[config.mk]
export PLATFORM = ihp-sg13g2
export DESIGN_NAME = rca_multiword_add_ctrl
export DESIGN_NICKNAME = d
export VERILOG_FILES = /design/src/rtl/rca_multiword_add_ctrl_pkg.sv /design/src/rtl/ripple_carry_adder_16.sv /design/src/rtl/rca_multiword_add_ctrl.sv
export SDC_FILE = /design/constraint.sdc
export NUM_CORES = 1
export LEC_CHECK = 0
export BUFFER_PORTS_ARGS = -buffer_cell sg13g2_buf_2
export CAP_MARGIN = 20
export CORE_MARGIN = 25
export CORE_UTILIZATION = 37
export CTS_CLUSTER_SIZE = 5
export DETAILED_ROUTE_END_ITERATION = 16
export SLEW_MARGIN = 20
export SYNTH_ARGS = -nofsm -noshare
export SYNTH_HDL_FRONTEND = slang
export SYNTH_HIERARCHICAL = 1
export SYNTH_SLANG_ARGS = --single-unit
[constraint.sdc]
create_clock -name clk -period 7.4 [get_ports clk]
set_clock_uncertainty 0.05 [all_clocks]
set_input_delay 2.22 -clock clk [delete_from_list [all_inputs] [get_ports clk]]
set_output_delay 2.22 -clock clk [all_outputs]
set_load 0.01 [all_outputs]
[src/rtl/rca_multiword_add_ctrl_pkg.sv]
// Shared definitions for the multi-word ripple-carry add sequencer.
// Slice width, FSM state encoding and index-width helper.
package rca_multiword_add_ctrl_pkg;

    localparam int CHUNK_W = 16;

    typedef enum logic [1:0] {
        ST_IDLE = 2'd0,
        ST_RUN  = 2'd1,
        ST_DONE = 2'd2
    } state_t;

    function automatic int idx_w(input int chunks);
        return (chunks > 1) ? $clog2(chunks) : 1;
    endfunction

endpackage

[src/rtl/ripple_carry_adder_16.sv]
// 16-bit combinational ripple-carry adder.
// Shared by the multi-word sequencer, one slice per clock.
module ripple_carry_adder_16 (
    input  logic [15:0] a,
    input  logic [15:0] b,
    input  logic        cin,
    output logic [15:0] sum,
    output logic        cout
);

    logic c;

    always_comb begin
        sum = '0;
        c   = cin;
        for (int i = 0; i < 16; i++) begin
            sum[i] = a[i] ^ b[i] ^ c;
            c      = (a[i] & b[i]) | (c & (a[i] ^ b[i]));
        end
        cout = c;
    end

endmodule

[src/rtl/rca_multiword_add_ctrl.sv]
// Wide adder sequencer: one 16-bit slice per clock, LSB first,
// on a single shared ripple-carry adder, with valid/ready on both sides.
module rca_multiword_add_ctrl
    import rca_multiword_add_ctrl_pkg::*;
#(
    parameter  int CHUNKS = 4,
    localparam int W      = CHUNK_W * CHUNKS
) (
    input  logic         clk,
    input  logic         rst_n,
    input  logic         in_valid,
    output logic         in_ready,
    input  logic [W-1:0] a,
    input  logic [W-1:0] b,
    input  logic         cin,
    output logic         out_valid,
    input  logic         out_ready,
    output logic [W-1:0] sum,
    output logic         cout,
    output logic         busy
);

    localparam int IDX_W = idx_w(CHUNKS);
    localparam logic [IDX_W-1:0] LAST = IDX_W'(CHUNKS - 1);

    state_t state_q, state_d;

    logic [IDX_W-1:0]   idx_q;
    logic [W-1:0]       a_q;
    logic [W-1:0]       b_q;
    logic [W-1:0]       sum_q;
    logic               carry_q;
    logic               cout_q;
    logic               accept;

    logic [CHUNK_W-1:0] a_sl;
    logic [CHUNK_W-1:0] b_sl;
    logic [CHUNK_W-1:0] s_sl;
    logic               c_sl;

    assign accept    = in_valid && (state_q == ST_IDLE);
    assign in_ready  = (state_q == ST_IDLE);
    assign out_valid = (state_q == ST_DONE);
    assign busy      = (state_q != ST_IDLE);
    assign sum       = sum_q;
    assign cout      = cout_q;

    assign a_sl = a_q[idx_q * CHUNK_W +: CHUNK_W];
    assign b_sl = b_q[idx_q * CHUNK_W +: CHUNK_W];

    ripple_carry_adder_16 u_adder (
        .a    (a_sl),
        .b    (b_sl),
        .cin  (carry_q),
        .sum  (s_sl),
        .cout (c_sl)
    );

    always_ff @(posedge clk or negedge rst_n) begin
        if (!rst_n) begin
            state_q <= ST_IDLE;
        end else begin
            state_q <= state_d;
        end
    end

    always_comb begin
        state_d = state_q;
        unique case (state_q)
            ST_IDLE: if (accept)         state_d = ST_RUN;
            ST_RUN:  if (idx_q == LAST)  state_d = ST_DONE;
            ST_DONE: if (out_ready)      state_d = ST_IDLE;
            default:                     state_d = ST_IDLE;
        endcase
    end

    always_ff @(posedge clk or negedge rst_n) begin
        if (!rst_n) begin
            idx_q   <= '0;
            a_q     <= '0;
            b_q     <= '0;
            sum_q   <= '0;
            carry_q <= 1'b0;
            cout_q  <= 1'b0;
        end else begin
            if (accept) begin
                a_q     <= a;
                b_q     <= b;
                carry_q <= cin;
                idx_q   <= '0;
            end
            if (state_q == ST_RUN) begin
                sum_q[idx_q * CHUNK_W +: CHUNK_W] <= s_sl;
                carry_q <= c_sl;
                // Wrap to 0 so the slice mux never points past the operand
                if (idx_q == LAST) begin
                    idx_q  <= '0;
                    cout_q <= c_sl;
                end else begin
                    idx_q <= idx_q + 1'b1;
                end
            end
        end
    end

endmodule

==> flow_metrics.env, run 1 <==
export IMPL_wl_um=36100
export IMPL_num_vias=5870
export IMPL_cap_viol_max_count=0
export IMPL_dr_pass1_iters=4
export IMPL_critPathMaxFanout=8
export IMPL_cts_resized=0
export IMPL_max_slew_margin=0.833
export IMPL_drtIter0Drc=309
export IMPL_hold_slack_ps=264
export IMPL_clock_latency_ps=380
export IMPL_tightest_slew_ps=419
export IMPL_row_count=56
export IMPL_endpoint_kind="flip-flop"
export IMPL_r2r_slack_ps=3680
export IMPL_io_pins=201
export IMPL_htree_levels=5
export IMPL_hold_start="sum[36]"
export IMPL_die_x_um=265
export IMPL_cp_data_required_time_ps=7600
export IMPL_whs_endpoint="sum[36]"
export IMPL_drc=0
export IMPL_hold_path_class="reg2reg"
export IMPL_cts_buffer_depth=3
export IMPL_cp_arrival_ps=3920
export IMPL_clock_fmax_ghz=0.269
export IMPL_r2r_start="idx_q[0]"
export IMPL_io_buffers=200
export IMPL_grt_util_all_layers=0.0677
export IMPL_finalSetupViolCount=0
export IMPL_clk_pin_slew_ps=30
export IMPL_status="finished, violations left"
export IMPL_initial_core_util=0.377
export IMPL_cts_setup_buffers=0
export IMPL_insertedDiodeCount=0
export IMPL_synth_compound_area_share=0.0298
export IMPL_avgRoutedWirePerCell_um=39.0
export IMPL_syn2layout_area_growth_pct=17.3
export IMPL_hold_path_cell_count=1
export IMPL_avgSynthCellArea_um2=27.1
export IMPL_dieArea_um2=70300
export IMPL_die_y_um=265
export IMPL_grt_max_degree=17
export IMPL_r2r_end="sum[46]"
export IMPL_synth_cell_type_count=36
export IMPL_syn_area_um2=17100
export IMPL_period_share=0.503
export IMPL_hpwl_um=28800
export IMPL_cts_hold_fix_buffers=0
export IMPL_synth_comb_area_leader="multiplexers"
export IMPL_final_max_slew_viol_count=0
export IMPL_synth_simple_area_share=0.0439
export IMPL_synthCells=632
export IMPL_yosys_area_share_xor_xnor=0.0263
export IMPL_r2r_cells=15
export IMPL_antenna_found_initial=0
export IMPL_drv_fanout=1
export IMPL_yosysWarnings=4
export IMPL_fin_crit_ps=3720
export IMPL_crit_type="reg2reg"
export IMPL_clockRootBuffer="buf_8"
export IMPL_grt_overflow_total=0
export IMPL_cts_sink_count=198
export IMPL_cp_start_kind="flip-flop"
export IMPL_seq_area_frac_synth=0.567
export IMPL_viasPerCell=6.35
export IMPL_cts_tree="built"
export IMPL_fin_setup_tns_ps=0
export IMPL_synthMuxAreaShare=0.276
export IMPL_violations="max-fanout violations"
export IMPL_layout_commonest_cell="buf_2"
export IMPL_grt_pass1_wl_um=51300
export IMPL_drive_gt1_frac=0.278
export IMPL_rsz0062_at_grt="false"
export IMPL_final_hold_violation_count=0
export IMPL_syn_nets=765
export IMPL_nets=1054
export IMPL_drtAntennaViolNets=0
export IMPL_cts_buffers=49
export IMPL_grt_pass1_vias=6452
export IMPL_place_gp_congestion=0.556
export IMPL_mostFrequentLayoutCells="buf_2 (200), dfrbpq_1 (198), mux2_1 (193)"
export IMPL_core_um2=45400
export IMPL_ys_ff_latch=198
export IMPL_nWellTaps=0
[Yosys cell counts]
cell      number  share of area
buf_8          6         0.0083
and2_1        10         0.0053
and3_1         2         0.0015
and4_1         1        0.00085
a21oi_2        1        0.00085
a221oi_1       3         0.0025
nor4_1         3         0.0019
buf_1          8         0.0034
xnor2_1       20          0.017
buf_2          4         0.0021
buf_4          5         0.0042
o21ai_1       12         0.0064
nor2b_2        1        0.00074
mux2_1       193           0.20
a21o_1         8         0.0059
nor2b_1        6         0.0032
nand3b_1       1        0.00074
xor2_1        11         0.0093
inv_2          1        0.00042
nand2_2        2         0.0013
nand2_1       13         0.0055
nor2_1        16         0.0068
a21o_2         1        0.00085
nor3_1         6         0.0032
dfrbpq_1     198           0.57
nand3_1       10         0.0053
mux4_1        32          0.071
inv_1          7         0.0022
nand2b_1       3         0.0016
a22oi_1        5         0.0032
or2_2          1        0.00064
buf_16        14          0.037
or3_1          1        0.00074
or2_1          4         0.0021
a21oi_1       19          0.010
nand4_1        4         0.0025
[state kept, by name, indices dropped and copies added, names as in the netlist]
register	cells
a_q	64
state_q	2
idx_q	2
cout	1
sum	64
b_q	64
carry_q	1
[worst max-delay path, cell delays in order (launching register included)]
cell and delay (ps):
dfrbpq_1 370, buf_4 260, buf_1 310, buf_1 420
mux4_1 370, or2_1 120, nand3_1 110, a221oi_1 330
a21oi_1 140, a221oi_1 220, nor2_1 100, a22oi_1 210
a21o_1 170, o21ai_1 60, xnor2_1 200, mux2_1 150
[how the worst max path moves through the flow]
stage                  start      end  slack [ps]
global placement    in_valid  b_q[33]        3400
detailed placement  in_valid  b_q[35]        3360
CTS                 idx_q[0]  sum[46]        3640
global route        idx_q[0]  sum[59]        3310
floorplan           in_valid   a_q[0]        4610
finish              idx_q[0]  sum[46]        3680
[cell families (layout without fill, tap and decap cells)]
kind of cell / Yosys count / in the layout
xor gates and xnor gates: 31 / 31
DFF: 198 / 198
muxes: 225 / 225
AOI/OAI and AO/OA: 49 / 49
and+or+nand+nor: 84 / 84
buffers and inverters: 45 / 338
[layout make-up]
class / count / area, um^2
inverters: 8 / 45.4
flip-flops and latches: 198 / 9700
repair buffers: 275 / 2370
clock buffers: 49 / 1500
multi-input cells: 389 / 6430
fillers: 2609 / 25300
clock inverters: 6 / 32.7
[layer usage]
layer   wire length [um]  global-route usage  part of all wire
Metal5                 0                   0                 0
Metal4               593                   0             0.016
Metal3             16800               0.114              0.46
Metal2             18700               0.162              0.52
[metrics by stage]
step / instance area, um^2 / instances / utilization / setup WS [ps]
finish: 20100 / 925 / 0.442 / 3680
global route: 20100 / 925 / 0.442 / 3310
detailed placement: 18500 / 870 / 0.408 / 3360
global placement: 18500 / 870 / 0.408 / 3400
floorplan: 17100 / 632 / - / 4610
CTS: 20100 / 925 / 0.442 / 3640
Power of run 1 is left out: the tool's default activity adds up to more than one toggle a clock period on the data nets, which glitch-free logic cannot reach.
==> run 2: changes to the inputs <==
Settings changed: ABC_AREA set to 1.
Clock period 7.4 ns to 3.8 ns, I/O delays scaled along.
==> run 2 against run 1 <==
The flow still finishes with violations (max-fanout violations). Wire length rose by 11%. Cell area increased by 0.80%. Flip-flop and latch count did not move. Critical path depth increased by 24. Sequential share of layout area is 0.39 points lower. Largest cell class unchanged.
==> flow_metrics.env, run 2 <==
export IMPL_status="finished, violations left"
export IMPL_violations="max-fanout violations"
export IMPL_row_count=55
export IMPL_finalSetupViolCount=0
export IMPL_nWellTaps=0
export IMPL_cts_tree="built"
export IMPL_cp_arrival_ps=3080
export IMPL_grt_util_all_layers=0.0768
export IMPL_hpwl_um=32700
export IMPL_vdd_drop_max_uv=14000
export IMPL_viasPerCell=5.65
export IMPL_swShare=0.321
export IMPL_cts_buffers=49
export IMPL_cp_start_kind="flip-flop"
export IMPL_dp_cells=1295
export IMPL_grt_pass1_vias=8181
export IMPL_avgSynthCellArea_um2=16.0
export IMPL_nets=1479
export IMPL_mostFrequentLayoutCells="nand2_1 (259), buf_2 (201), dfrbpq_1 (198)"
export IMPL_clk_pin_slew_ps=30
export IMPL_endpoint_kind="flip-flop"
export IMPL_final_hold_violation_count=0
export IMPL_ys_ff_latch=198
export IMPL_cap_viol_max_count=0
export IMPL_crit_type="reg2reg"
export IMPL_yosysWarnings=4
export IMPL_clockRootBuffer="buf_8"
export IMPL_yosysMostFrequentCell="nand2_1"
export IMPL_fin_setup_tns_ps=0
export IMPL_seqCellArea_um2=9700
export IMPL_antenna_found_initial=0
export IMPL_place_gp_congestion=0.534
export IMPL_hold_path_cell_count=2
export IMPL_p_seq_frac=0.470
export IMPL_die_x_um=262
export IMPL_syn_nets=1173
export IMPL_dr_pass1_iters=4
export IMPL_dieArea_um2=68700
export IMPL_comb_power_share=0.335
export IMPL_multiInputGateArea_um2=5530
export IMPL_syn_area_um2=16600
export IMPL_htree_levels=5
export IMPL_num_vias=7622
export IMPL_grt_overflow_total=0
export IMPL_tightest_slew_ps=369
export IMPL_r2r_cells=39
export IMPL_p_int_mw=6.59
export IMPL_synthTopCellsByCount="nand2_1 (259), dfrbpq_1 (198), o21ai_1 (196)"
export IMPL_grt_pass1_wl_um=59100
export IMPL_synth_cell_type_count=20
export IMPL_design_area_um2=20200
export IMPL_clock_fmax_ghz=0.345
export IMPL_grt_max_degree=17
export IMPL_drtAntennaViolNets=0
export IMPL_place_area_um2=18700
export IMPL_finalPower_mw=9.71
export IMPL_hold_path_class="reg2reg"
export IMPL_io_pins=201
export IMPL_p_switching_mw=3.12
export IMPL_synthCells=1040
export IMPL_cts_buffer_depth=3
export IMPL_leakage_nw=1600
export IMPL_pwr_share_clk=0.195
export IMPL_period_share=0.762
export IMPL_final_max_slew_viol_count=0
export IMPL_post_route_util=0.461
export IMPL_avgRoutedWirePerCell_um=29.7
export IMPL_final_cells=1350
export IMPL_wl_um=40000
export IMPL_insertedDiodeCount=0
export IMPL_syn2layout_area_growth_pct=21.7
export IMPL_crit_slowest_cell="nor2_1"
export IMPL_cts_sink_count=198
export IMPL_crit_top_cell="nand2_2"
export IMPL_fillers=2657
export IMPL_cts_hold_fix_buffers=0
export IMPL_drive_gt1_frac=0.213
export IMPL_max_slew_margin=0.853
export IMPL_yosysTopAreaCellShare=0.583
export IMPL_critPathMaxFanout=8
export IMPL_rsz0062_at_grt="false"
export IMPL_drc=0
export IMPL_drv_fanout=1
export IMPL_fin_crit_ps=2900
export IMPL_layout_commonest_cell="nand2_1"
export IMPL_cts_setup_buffers=0
export IMPL_cp_data_required_time_ps=3990
export IMPL_clock_latency_ps=380
export IMPL_synth_top_area_cell="dfrbpq_1"
export IMPL_initial_core_util=0.379
export IMPL_core_um2=43900
export IMPL_synth_ff_type="dfrbpq_1"
export IMPL_power_density_nw_per_um2=479
export IMPL_seq_area_frac_synth=0.583
export IMPL_cp_slowest_stage_delay_ps=300
export IMPL_die_y_um=262
export IMPL_drtIter0Drc=381
export IMPL_synth_area_leaders="dfrbpq_1 (58%), nand2_1 (11%), o21ai_1 (11%)"
export IMPL_io_buffers=200
export IMPL_cts_resized=0
==> run 2: kinds of logic (layout without fill, tap and decap cells) <==
group | Yosys count | after routing | share of synthesized area
AOI/OAI and AO/OA | 260 | 260 | 0.144
xor gates and xnor gates | 30 | 30 | 0.0262
buffers and inverters | 210 | 520 | 0.0844
DFF | 198 | 198 | 0.583
and+or+nand+nor | 342 | 342 | 0.162
==> run 2: path summary, 6_finish.rpt <==
kind	start	end	slack (ps)
max	idx_q[1]	sum[63]	900
min	a_q[55]	a_q[55]	240
max reg2reg	idx_q[1]	sum[63]	900
min reg2reg	a_q[55]	a_q[55]	240
max in group asynchronous	rst_n	a_q[22]	1790
min in group asynchronous	rst_n	state_q[0]	970
==> run 2: power groups by stage <==
| stage | Sequential [mW] | Clock [mW] | Combinational, mW |
|---|---|---|---|
| 2_1_floorplan | 4.50 | 0 | 2.12 |
| 3_3_place_gp | 4.59 | 0 | 3.26 |
| 3_5_place_dp | 4.58 | 0 | 3.32 |
| 4_1_cts | 4.57 | 1.91 | 3.33 |
| 5_1_grt | 4.63 | 2.00 | 3.70 |
| 6_report | 4.56 | 1.90 | 3.25 |
==> run 2: final cells by class <==
type	instances	share of cell area
clock buffers	49	0.0743
clock inverters	6	0.00161
inverters	153	0.0415
multi-input cells	632	0.273
flip-flops and latches	198	0.479
repair buffers	312	0.130
==> run 2: layer usage <==
layer	global-route usage	share of wire	wire, um	vias up
Metal5	0	0.00025	10	-
Metal4	0.00100	0.021	851	4
Metal3	0.133	0.49	19500	94
Metal2	0.178	0.49	19700	3481
Metal1	-	-	-	4043
==> run 2: critical path: cells and delay by family, from the launching register on <==
kind                   cells  cell delay, ps
flip-flops                 1             230
buffers and inverters      3             340
AND/OR/NAND/NOR           33            1860
AO/OA/AOI/OAI              3             290
==> run 2: per-stage QoR <==
stage / hold WS (ps) / setup WS [ps]
floorplan: 216 / 1300
global placement: 227 / 991
detailed placement: 229 / 906
CTS: 240 / 911
global route: 250 / 551
finish: 237 / 905
No activity file was read; power rests on OpenSTA's default activity.
==> run 3: changes to the inputs <==
Clock period 3.8 ns to 2.85 ns, I/O delays scaled along.
==> run 3 against run 2 <==
The flow still finishes with violations (max-fanout violations). Count of clock-buffer cells in the layout is the same. Register-to-register slack lost 640 ps. Via count grew 0.56%. Worst setup slack lost 640 ps. Fmax grew 12%. Critical path type unchanged. Sequential share of layout area shrank 0.41 points. Global-route usage is essentially flat. Die area is the same. Core utilization grew 0.41 points.
==> flow_metrics.env, run 3 (synthesis gave the netlist of run 2 again) <==
export IMPL_crit_top_cell="nand2_2"
export IMPL_cts_sink_count=198
export IMPL_drive_gt1_frac=0.224
export IMPL_wl_um=40500
export IMPL_period_share=0.909
export IMPL_routed_top_layer="Metal4"
export IMPL_dp_cells=1307
export IMPL_cp_arrival_ps=2800
export IMPL_drtIter0Drc=352
export IMPL_fillers=2667
export IMPL_viasPerCell=5.62
export IMPL_row_count=55
export IMPL_num_vias=7665
export IMPL_crit_slowest_cell="dfrbpq_2"
export IMPL_tightest_slew_ps=272
export IMPL_status="finished, violations left"
export IMPL_max_slew_margin=0.891
export IMPL_hold_path_class="reg2reg"
export IMPL_grt_pass1_wl_um=59000
export IMPL_grt_overflow_total=0
export IMPL_clk_pin_slew_ps=30
export IMPL_antenna_found_initial=0
export IMPL_r2r_cells=39
export IMPL_cts_buffer_depth=3
export IMPL_core_um2=43900
export IMPL_grt_util_all_layers=0.0771
export IMPL_final_max_slew_viol_count=0
export IMPL_insertedDiodeCount=0
export IMPL_setup_slack_ps=260
export IMPL_finalSetupViolCount=0
export IMPL_crit_type="reg2reg"
export IMPL_wl_metal3_um=19400
export IMPL_r2r_end="carry_q"
export IMPL_pre_cts_ws_ps=170
export IMPL_die_y_um=262
export IMPL_fin_crit_ps=2590
export IMPL_drv_fanout=1
export IMPL_place_gp_congestion=0.534
export IMPL_io_buffers=200
export IMPL_clockRootBuffer="buf_8"
export IMPL_crit_end="carry_q"
export IMPL_final_hold_violation_count=0
export IMPL_grt_pass1_vias=8130
export IMPL_critPathMaxFanout=8
export IMPL_place_area_um2=18800
export IMPL_violations="max-fanout violations"
export IMPL_syn2layout_area_growth_pct=22.8
export IMPL_cp_slowest_stage_delay_ps=240
export IMPL_drtAntennaViolNets=0
export IMPL_cp_start_kind="flip-flop"
export IMPL_avgRoutedWirePerCell_um=29.6
export IMPL_fin_setup_tns_ps=0
export IMPL_clock_latency_ps=380
export IMPL_grt_max_degree=17
export IMPL_r2r_start="idx_q[0]"
export IMPL_initial_core_util=0.379
export IMPL_metal4_wirelength_um=622
export IMPL_wl_metal2_um=20400
export IMPL_cts_tree="built"
export IMPL_drc=0
export IMPL_dieArea_um2=68700
export IMPL_htree_levels=5
export IMPL_cts_buffers=49
export IMPL_endpoint_kind="flip-flop"
export IMPL_design_area_um2=20400
export IMPL_io_pins=201
export IMPL_crit_start="idx_q[0]"
export IMPL_layout_commonest_cell="nand2_1"
export IMPL_rsz0062_at_grt="false"
export IMPL_dr_pass1_iters=4
export IMPL_final_cells=1365
export IMPL_r2r_slack_ps=260
export IMPL_nWellTaps=0
export IMPL_cp_data_required_time_ps=3060
export IMPL_clock_fmax_ghz=0.386
export IMPL_die_x_um=262
export IMPL_hpwl_um=33000
export IMPL_cap_viol_max_count=0
export IMPL_hold_start="sum[36]"
export IMPL_cts_hold_fix_buffers=0
export IMPL_nets=1494
export IMPL_mostFrequentLayoutCells="nand2_1 (255), buf_2 (206), o21ai_1 (196), dfrbpq_1 (196), inv_1 (155)"
-- run 3: changes by cell type in the layout (fill, tap and decap cells not counted), moves of 2 or more --
cell	change
nand2_2	+4
nor2_2	+2
buf_2	+5
nor2_1	-2
buf_1	+9
dfrbpq_2	+2
buf_8	+2
nand2_1	-4
inv_2	+2
inv_1	-2
dfrbpq_1	-2
-- run 3: how the worst min path moves through the flow --
stage,cells after the start,endpoint,slack (ps)
6_report,2,sum[36],230
5_1_grt,2,sum[40],250
4_1_cts,2,a_q[26],240
3_5_place_dp,2,a_q[63],230
3_3_place_gp,2,b_q[63],230
2_1_floorplan,2,a_q[17],220
-- run 3: critical path: cells and delay by family, from the launching register on --
kind	cells	cell delay, ps
buffers and inverters	1	100
flip-flops	1	240
AO/OA/AOI/OAI	2	200
AND/OR/NAND/NOR	36	1910
-- run 3: routing by layer --
metal,up-vias,track usage
Metal1,4072,-
Metal5,-,0
Metal2,3527,0.179
Metal4,0,0
Metal3,66,0.134
-- run 3: layout make-up --
type                    instances  area, um^2  share of cell area
clock buffers                  49        1500              0.0736
clock inverters                 6        32.7             0.00160
inverters                     153         844              0.0413
multi-input cells             632        5560               0.272
flip-flops and latches        198        9700               0.475
repair buffers                327        2780               0.136
-- run 3: what timing repair did --
action,CTS,global route
resized for setup,0,14
setup endpoints to repair,0,10
setup buffers,0,3
-- run 3: through the flow --
| stage | hold WS [ps] | util |
|---|---|---|
| after CTS | 239 | 0.463 |
| final | 235 | 0.465 |
| after detailed placement | 230 | 0.428 |
| after global placement | 228 | 0.428 |
| after floorplan | 216 | - |
| after global routing | 245 | 0.465 |
Power of run 3 is left out for the same reason.
